$ cat src/rtl/add12u_meas_pkg.sv
// Shared definitions for the approximate-adder error monitor.
// Contents: default widths, FSM state enum, and a saturating add helper
// used by both error accumulators.
package add12u_meas_pkg;

  localparam int WIDTH_DEF = 12;
  localparam int CNT_W_DEF = 24;
  localparam int ABS_W_DEF = 40;
  localparam int SQ_W_DEF  = 56;

  // Common working width for sat_add; wide enough for every accumulator.
  localparam int SAT_W = 64;

  typedef enum logic [1:0] {
    ST_IDLE,
    ST_RUN,
    ST_DRAIN,
    ST_DONE
  } meas_state_e;

  // acc + inc, clamped to the all-ones value of a w-bit accumulator.
  // Callers zero-extend into SAT_W bits and truncate the result back.
  function automatic logic [SAT_W-1:0] sat_add(input logic [SAT_W-1:0] acc,
                                               input logic [SAT_W-1:0] inc,
                                               input int unsigned      w = SAT_W);
    logic [SAT_W:0]   sum;
    logic [SAT_W-1:0] lim;
    sum = {1'b0, acc} + {1'b0, inc};
    if (w >= SAT_W) lim = '1;
    else            lim = (SAT_W'(1) << w) - SAT_W'(1);
    if (sum > {1'b0, lim}) return lim;
    return sum[SAT_W-1:0];
  endfunction

endpackage

$ cat src/rtl/add12u_err_stage.sv
// Two-stage error datapath.
// S1 registers the exact sum and the approximate sum; S2 registers the
// error magnitude, its square and the "erroneous" flag.
// Ports:
//   clk, rst             clock, synchronous active-high reset
//   in_valid             sample accepted this cycle
//   in_a, in_b, in_o     operands and approximate sum
//   s1_valid, s2_valid   occupancy of each stage
//   s2_d, s2_sq, s2_ne   |exact - in_o|, its square, and (d != 0)
module add12u_err_stage
  import add12u_meas_pkg::*;
#(
  parameter int WIDTH = WIDTH_DEF
) (
  input  logic                   clk,
  input  logic                   rst,
  input  logic                   in_valid,
  input  logic [WIDTH-1:0]       in_a,
  input  logic [WIDTH-1:0]       in_b,
  input  logic [WIDTH:0]         in_o,
  output logic                   s1_valid,
  output logic                   s2_valid,
  output logic [WIDTH:0]         s2_d,
  output logic [2*(WIDTH+1)-1:0] s2_sq,
  output logic                   s2_ne
);

  localparam int SW = WIDTH + 1;

  logic            s1_valid_q, s1_valid_d;
  logic [SW-1:0]   s1_exact_q, s1_exact_d;
  logic [SW-1:0]   s1_o_q,     s1_o_d;
  logic            s2_valid_q, s2_valid_d;
  logic [SW-1:0]   s2_d_q,     s2_d_d;
  logic [2*SW-1:0] s2_sq_q,    s2_sq_d;
  logic            s2_ne_q,    s2_ne_d;
  logic [SW-1:0]   mag;

  always_comb begin
    s1_valid_d = in_valid;
    s1_exact_d = s1_exact_q;
    s1_o_d     = s1_o_q;
    if (in_valid) begin
      s1_exact_d = SW'(in_a) + SW'(in_b);
      s1_o_d     = in_o;
    end

    // in_o may exceed the exact sum, so take the unsigned magnitude.
    mag = (s1_exact_q >= s1_o_q) ? (s1_exact_q - s1_o_q) : (s1_o_q - s1_exact_q);

    s2_valid_d = s1_valid_q;
    s2_d_d     = s2_d_q;
    s2_sq_d    = s2_sq_q;
    s2_ne_d    = s2_ne_q;
    if (s1_valid_q) begin
      s2_d_d  = mag;
      s2_sq_d = (2*SW)'(mag) * (2*SW)'(mag);
      s2_ne_d = (mag != '0);
    end
  end

  always_ff @(posedge clk) begin
    if (rst) begin
      s1_valid_q <= 1'b0;
      s1_exact_q <= '0;
      s1_o_q     <= '0;
      s2_valid_q <= 1'b0;
      s2_d_q     <= '0;
      s2_sq_q    <= '0;
      s2_ne_q    <= 1'b0;
    end else begin
      s1_valid_q <= s1_valid_d;
      s1_exact_q <= s1_exact_d;
      s1_o_q     <= s1_o_d;
      s2_valid_q <= s2_valid_d;
      s2_d_q     <= s2_d_d;
      s2_sq_q    <= s2_sq_d;
      s2_ne_q    <= s2_ne_d;
    end
  end

  assign s1_valid = s1_valid_q;
  assign s2_valid = s2_valid_q;
  assign s2_d     = s2_d_q;
  assign s2_sq    = s2_sq_q;
  assign s2_ne    = s2_ne_q;

endmodule

$ cat src/rtl/add12u_err_monitor.sv
// Error-statistics monitor for an approximate WIDTH-bit unsigned adder.
// Accumulates sum |err|, sum err^2, worst-case |err| and erroneous-sample
// count over n_samples accepted samples.
//
// state    | meaning
// ---------+---------------------------------------------------
// ST_IDLE  | after reset, waiting for start
// ST_RUN   | accepting samples until n_samples have been taken
// ST_DRAIN | no accepts, waiting for the datapath to empty
// ST_DONE  | results held stable, start re-arms
//
// Ports:
//   clk, rst                     clock, synchronous active-high reset
//   start, n_samples             launch a run of n_samples samples
//   in_valid, in_ready           sample handshake
//   in_a, in_b, in_o             operands and approximate sum
//   busy, done                   run status
//   abs_sum, sq_sum, wce, err_cnt  error statistics
module add12u_err_monitor
  import add12u_meas_pkg::*;
#(
  parameter int WIDTH = WIDTH_DEF,
  parameter int CNT_W = CNT_W_DEF,
  parameter int ABS_W = ABS_W_DEF,
  parameter int SQ_W  = SQ_W_DEF
) (
  input  logic             clk,
  input  logic             rst,
  input  logic             start,
  input  logic [CNT_W-1:0] n_samples,
  input  logic             in_valid,
  output logic             in_ready,
  input  logic [WIDTH-1:0] in_a,
  input  logic [WIDTH-1:0] in_b,
  input  logic [WIDTH:0]   in_o,
  output logic             busy,
  output logic             done,
  output logic [ABS_W-1:0] abs_sum,
  output logic [SQ_W-1:0]  sq_sum,
  output logic [WIDTH:0]   wce,
  output logic [CNT_W-1:0] err_cnt
);

  meas_state_e      state_q, state_d;
  logic [CNT_W-1:0] n_q,     n_d;
  logic [CNT_W-1:0] cnt_q,   cnt_d;
  logic [ABS_W-1:0] abs_q,   abs_d;
  logic [SQ_W-1:0]  sq_q,    sq_d;
  logic [WIDTH:0]   wce_q,   wce_d;
  logic [CNT_W-1:0] err_q,   err_d;

  logic                   accept;
  logic                   s1_valid, s2_valid, s2_ne;
  logic [WIDTH:0]         s2_d;
  logic [2*(WIDTH+1)-1:0] s2_sq;

  assign accept = in_valid && (state_q == ST_RUN);

  add12u_err_stage #(.WIDTH(WIDTH)) u_stage (
    .clk      (clk),
    .rst      (rst),
    .in_valid (accept),
    .in_a     (in_a),
    .in_b     (in_b),
    .in_o     (in_o),
    .s1_valid (s1_valid),
    .s2_valid (s2_valid),
    .s2_d     (s2_d),
    .s2_sq    (s2_sq),
    .s2_ne    (s2_ne)
  );

  always_comb begin
    state_d = state_q;
    n_d     = n_q;
    cnt_d   = cnt_q;
    abs_d   = abs_q;
    sq_d    = sq_q;
    wce_d   = wce_q;
    err_d   = err_q;

    if (s2_valid) begin
      abs_d = ABS_W'(sat_add(SAT_W'(abs_q), SAT_W'(s2_d), ABS_W));
      sq_d  = SQ_W'(sat_add(SAT_W'(sq_q), SAT_W'(s2_sq), SQ_W));
      err_d = err_q + CNT_W'(s2_ne);
      if (s2_d > wce_q) wce_d = s2_d;
    end

    case (state_q)
      ST_IDLE, ST_DONE: begin
        // The pipe is always empty here, so clearing cannot drop a sample.
        if (start) begin
          n_d     = n_samples;
          cnt_d   = '0;
          abs_d   = '0;
          sq_d    = '0;
          wce_d   = '0;
          err_d   = '0;
          state_d = (n_samples == '0) ? ST_DONE : ST_RUN;
        end
      end
      ST_RUN: begin
        if (accept) begin
          cnt_d = cnt_q + CNT_W'(1);
          if (cnt_d == n_q) state_d = ST_DRAIN;
        end
      end
      ST_DRAIN: begin
        if (!s1_valid && !s2_valid) state_d = ST_DONE;
      end
      default: state_d = ST_IDLE;
    endcase
  end

  always_ff @(posedge clk) begin
    if (rst) begin
      state_q <= ST_IDLE;
      n_q     <= '0;
      cnt_q   <= '0;
      abs_q   <= '0;
      sq_q    <= '0;
      wce_q   <= '0;
      err_q   <= '0;
    end else begin
      state_q <= state_d;
      n_q     <= n_d;
      cnt_q   <= cnt_d;
      abs_q   <= abs_d;
      sq_q    <= sq_d;
      wce_q   <= wce_d;
      err_q   <= err_d;
    end
  end

  assign in_ready = (state_q == ST_RUN);
  assign busy     = (state_q == ST_RUN) || (state_q == ST_DRAIN);
  assign done     = (state_q == ST_DONE);
  assign abs_sum  = abs_q;
  assign sq_sum   = sq_q;
  assign wce      = wce_q;
  assign err_cnt  = err_q;

endmodule

$ cat config.mk
export PLATFORM = ihp-sg13g2
export DESIGN_NAME = add12u_err_monitor
export DESIGN_NICKNAME = d
export VERILOG_FILES = /design/src/rtl/add12u_meas_pkg.sv /design/src/rtl/add12u_err_stage.sv /design/src/rtl/add12u_err_monitor.sv
export SDC_FILE = /design/constraint.sdc
export NUM_CORES = 1
export LEC_CHECK = 0
export BUFFER_PORTS_ARGS = -buffer_cell sg13g2_buf_2
export CORE_MARGIN = 20
export CORE_UTILIZATION = 60
export DETAILED_ROUTE_END_ITERATION = 10
export PLACE_DENSITY = 0.89
export SLEW_MARGIN = 5
export SYNTH_ARGS = -nofsm -noshare
export SYNTH_HDL_FRONTEND = slang
export SYNTH_SLANG_ARGS = --single-unit
$ cat constraint.sdc
create_clock -name clk -period 6.8 [get_ports clk]
set_clock_uncertainty 0.1 [all_clocks]
set_input_delay 1.02 -clock clk [delete_from_list [all_inputs] [get_ports clk]]
set_output_delay 1.02 -clock clk [all_outputs]
set_load 0.01 [all_outputs]
==> results.ini, run 1 <==
[worst_setup_path]
critPathKind=flip-flop to flip-flop
slowest_delay_ns=0.43
cp_top_family=compound AO/OA/AOI/OAI gates
endpoint_kind=flip-flop
startpoint_type=flip-flop
crit_required_ns=6.86
critPathMaxFanout=8
cp.arrival_ns=6.09
worst_path_max_delay_cell=o21ai_1
cp.buffers_inverters=0
critical_path.most_common_cell=a221oi_1

[grt]
grt.busiest_layer=Metal2
global_route.usage.metal2=0.306
use_metal4=0.00443
antenna_found_initial=0
grtUsagemetal3=0.182
grt_pass1_wl_um=141000
grt_overflow_total=0
grt_usage=0.120
grt_max_degree=9
grt_pass1_vias=22200

[drt]
dr.pass1.iters=5
avgViaCountPerCell=6.54
vias=23900
antenna_left=0
drt-initial-drc-count=1858
post_drt_wl_per_cell_um=24.7
wl_um=90200
drc=0

[place]
hpwlAfterDp_um=71800
gp_congestion=0.571
dp_slack_ns=0.993
portBuffers=200

[clock_tree]
postCtsSetupBuffers=0
ctsResizeCount=0
cts_inserted_buffers=41
clk_pin_slew_ns=0.02
cts_root_buf=buf_8
htree_levels=3
cts.sinks=249
clockBufferDepth=3
clock_latency_ns=0.30
holdBufCountCts=0
cts_tree=built

[die]
die_h_um=308
start_util=0.609
nWellTaps=0
rows=70
ios=201
die_area_mm2=0.0948
die_w_um=308
core-area_mm2=0.0707

[timing]
drv_fanout=0
period_share=0.887
hold_viol=0
worst_slew_pin_slew_ns=0.795
slew_viol_final=0
worst_slack_ns=0.769
holdWs_ns=0.197
rsz0062_at_grt=no
relSlewSlack=0.683
tns_ns=0
min_period_ns=6.03
achievable-frequency_ghz=0.166
setup_viol=0

[finish]
n_antenna_cell=0
syn2layout_area_growth_pct=6.46
layout-drive-gt1-share=0.0756
nets=3716
fill_cells=3654

[pwr]
ir_worst_vdd_v=0.00873
leakagePower_nw=1780
powerDensity_mw_per_mm2=161

[run]
maxCapViolations=0

[synth]
synth_seq_area_share=0.283
syn_area_mm2=0.0431
syn_inst=3410
yosys_warnings=1
ys.flop_type=dfrbpq_1
yosys-top-cells-area=dfrbpq_1 (28%), xnor2_1 (7.3%), a21oi_1 (7.1%)
synth_cell_type_count=40
synth_top_cell_by_area=dfrbpq_1
ys_seq_elements=249
yosysTopAreaCellShare=0.283
syn_avg_cell_area_um2=12.6

[status]
status=finished, final reports clean

[hold_path]
holdCritPathClass=flip-flop to flip-flop

==> final cells by class <==
class / count / area [um^2] / share of cell area
flip-flops and latches: 249 / 12200 / 0.266
inverters: 93 / 506 / 0.0110
repair buffers: 404 / 3290 / 0.0718
clock buffers: 42 / 1710 / 0.0373
tie cells: 249 / 1810 / 0.0394
clock inverters: 1 / 5.44 / 0.000119
multi-input cells: 2613 / 26300 / 0.574
==> cells by family after synthesis <==
| kind of cell | Yosys count | share of synthesized area |
|---|---|---|
| AO/OA/AOI/OAI | 933 | 0.223 |
| XOR/XNOR | 330 | 0.111 |
| buffers and inverters | 547 | 0.105 |
| flip-flops | 249 | 0.283 |
| multiplexers | 31 | 0.0131 |
| other | 1 | 0.000168 |
| AND/OR/NAND/NOR | 1319 | 0.264 |
==> metal layers <==
| metal | vias up | wire, um |
|---|---|---|
| Metal1 | 12000 | - |
| Metal2 | 10700 | 45400 |
| Metal3 | 1161 | 37700 |
| Metal4 | 51 | 6630 |
| Metal5 | - | 440 |
==> sequential cells by signal, summed over array words and instances (netlist names), 2 cells and up <==
signal,flops
n_q,24
u_stage.s1_exact_q,13
err_cnt,24
state_q,2
abs_sum,40
sq_sum,56
u_stage.s2_d,12
wce,13
u_stage.s1_o_q,13
u_stage.s2_sq,25
cnt_q,24
==> placed cells by master (no fill, tap or decap), drive strengths merged, types with 78 or more instances in the layout <==
cell type / count
a221oi: 110
buf: 446
o21ai: 314
a21o: 104
nand2b: 78
nor3: 98
nand3: 97
xor2: 114
xnor2: 216
nor2: 341
nand2: 349
a21oi: 351
tiehi: 249
dfrbpq: 249
inv: 94
==> cells in the mapped netlist, types with 2 or more instances <==
cell type / number
xnor2_1: 216
nand2b_1: 75
and2_1: 77
xor2_1: 114
or4_1: 8
nor2b_1: 58
a21oi_2: 12
a21o_2: 4
a221oi_1: 110
or2_1: 33
mux2_1: 31
nor2_2: 3
dfrbpq_1: 249
nor2b_2: 4
nor4_1: 33
a21oi_1: 339
nand2_1: 348
nand3b_1: 20
nand4_1: 45
buf_8: 17
nor3_1: 96
a21o_1: 100
and3_1: 39
inv_1: 93
and4_1: 18
nand3_1: 97
o21ai_1: 314
nor3_2: 2
nor2_1: 338
buf_4: 33
nand2b_2: 3
nor4_2: 4
buf_2: 97
buf_1: 306
a22oi_1: 54
or3_1: 16
==> through the flow <==
| stage | cell area [um^2] | std cells | total power [mW] | util |
|---|---|---|---|---|
| after floorplan | 44900 | 3658 | 5.56 | - |
| after global placement | 44200 | 3608 | 6.01 | 0.624 |
| after detailed placement | 44200 | 3608 | 6.07 | 0.624 |
| after CTS | 45900 | 3651 | 7.31 | 0.648 |
| after global routing | 45900 | 3651 | 7.82 | 0.648 |
| final | 45900 | 3651 | 7.40 | 0.648 |
==> worst min-delay path, cell delays in order, from the launching register on <==
cell,delay (ns)
dfrbpq_1,0.18
a21oi_1,0.05
nor2_1,0.03
==> final timing paths <==
path	end	startpoint	slack [ns]	depth (start not counted)
max	u_stage.s2_sq[21]	u_stage.s1_exact_q[6]	0.77	25
min	abs_sum[39]	abs_sum[39]	0.20	2
max reg2reg	u_stage.s2_sq[21]	u_stage.s1_exact_q[6]	0.77	25
min reg2reg	abs_sum[39]	abs_sum[39]	0.20	2
==> power by group <==
part,internal [mW],switching [mW]
logic,1.54,2.56
clock network,0.801,0.426
registers,2.04,0.0327
(Power assumes the default switching activity.)
==> run 2: changes to the inputs <==
--- a/config.mk
+++ b/config.mk
@@ -10,5 +10,7 @@
 export CORE_UTILIZATION = 60
 export DETAILED_ROUTE_END_ITERATION = 10
+export MAX_ROUTING_LAYER = Metal4
 export PLACE_DENSITY = 0.89
+export RECOVER_POWER = 25
 export SLEW_MARGIN = 5
 export SYNTH_ARGS = -nofsm -noshare
==> constraint.sdc (replaced) <==
create_clock -name clk -period 6.8 [get_ports clk]
set_clock_uncertainty 0.1 [all_clocks]
set_input_delay 1.02 -clock clk [delete_from_list [all_inputs] [get_ports clk]]
set_output_delay 1.02 -clock clk [all_outputs]
set_load 0.02 [all_outputs]
==> run 2 against run 1 <==
Sequential share of layout area up 0.064 points; die area is the same; via count up 0.14%; first-iteration DRC count is 0.22% lower; fmax rose by 0.16%; worst setup slack gained 0.0094 ns; non-clock buffer count unchanged; critical path type unchanged; highest routed layer is now Metal4.
==> results.ini, run 2 (synthesis gave the netlist of run 1 again) <==
[die]
start_util=0.609
core-area_mm2=0.0707
die_area_mm2=0.0948
die_w_um=308
nWellTaps=0
ios=201
rows=70
die_h_um=308

[pwr]
leakagePower_nw=1780
p_total_mw=7.41
powerDensity_mw_per_mm2=162
ir_worst_vdd_v=0.00872

[drt]
antenna_left=0
dr.pass1.iters=5
wl_um=90100
drc=0
post_drt_wl_per_cell_um=24.7
vias=23900
drt-initial-drc-count=1854
avgViaCountPerCell=6.55

[clock_tree]
cts_tree=built
htree_levels=3
cts_root_buf=buf_8
holdBufCountCts=0
ctsResizeCount=0
clock_latency_ns=0.30
postCtsSetupBuffers=0
cts.sinks=249
cts_inserted_buffers=41
clk_pin_slew_ns=0.02
clockBufferDepth=3

[timing]
setup_viol=0
relSlewSlack=0.661
hold_viol=0
holdWs_ns=0.196
drv_fanout=0
tns_ns=0
period_share=0.885
achievable-frequency_ghz=0.166
min_period_ns=6.02
slew_viol_final=0
worst_slew_pin_slew_ns=0.849
rsz0062_at_grt=no

[worst_setup_path]
slowest_delay_ns=0.57
endpoint_kind=flip-flop
crit_required_ns=6.86
startpoint_type=flip-flop
critPathKind=flip-flop to flip-flop
critPathMaxFanout=8
cp.arrival_ns=6.08
worst_path_max_delay_cell=nor4_1
rr_worst_depth=26

[finish]
fill_cells=3693
final_cell_mix=nand2_1 (348), a21oi_1 (339), nor2_1 (338)
final_common_cell=nand2_1
largest_reg_flops=56
final_core_util=0.647
final_cell_area_mm2=0.0458
n_antenna_cell=0
nets=3716
layout-drive-gt1-share=0.0592
syn2layout_area_growth_pct=6.20

[grt]
global_route.usage.metal2=0.306
grt_pass1_wl_um=141000
grt_max_degree=9
grt_overflow_total=0
antenna_found_initial=0
grt.busiest_layer=Metal2
grtUsagemetal3=0.183
grt_usage=0.166
grt_pass1_vias=22300
use_metal4=0.00398

[place]
gp_congestion=0.715
portBuffers=200
hpwlAfterDp_um=71800
place_area_mm2=0.0442

[status]
status=finished, final reports clean

[hold_path]
min_path_cells=2
holdCritPathClass=flip-flop to flip-flop

[run]
maxCapViolations=0

run 2: cell types whose count changed in the layout (fill, tap and decap cells not counted):
cell     delta
buf_1      +59
buf_2      -59
nor2b_1     +1
nor2b_2     -1
run 2: cell type report:
type                       instances  area (um^2)  area share
timing repair buffer             404         3190      0.0697
clock buffer                      42         1710      0.0374
tie                              249         1810      0.0395
clock inverter                     1         5.44    0.000119
sequential                       249        12200       0.267
multi-input combinational       2613        26300       0.576
inverter                          93          506      0.0111
run 2: worst paths after layout:
kind,from,endpoint,slack [ns]
hold reg to reg,abs_sum[39],abs_sum[39],0.20
setup reg to reg,u_stage.s1_exact_q[6],u_stage.s2_sq[21],0.78
hold / removal,abs_sum[39],abs_sum[39],0.20
setup / recovery,u_stage.s1_exact_q[6],u_stage.s2_sq[21],0.78
run 2: worst max-delay path, delay by kind of cell (launching register included):
kind	cells	cell delay (ns)
AOI/OAI and AO/OA	11	2.28
xor gates and xnor gates	4	0.77
buffers and inverters	1	0.24
muxes	1	0.26
and+or+nand+nor	9	2.00
DFF	1	0.20
run 2: per-layer routing:
metal	vias up	wire length, um	part of all wire
Metal5	-	0	0
Metal4	0	6330	0.070
Metal3	1162	38300	0.42
Metal2	10800	45500	0.51
Metal1	12000	-	-
run 2: stage by stage:
step	cells	setup WS (ns)
3_5_place_dp	3608	0.993
3_3_place_gp	3608	1.22
4_1_cts	3651	0.965
6_report	3651	0.779
5_1_grt	3651	0.369
2_1_floorplan	3658	2.61
run 2: where the power goes:
part           switching (mW)  internal (mW)  total (mW)
clock network           0.426          0.801        1.23
registers              0.0326           2.04        2.07
logic                    2.57           1.54        4.11
total                    3.03           4.38        7.41
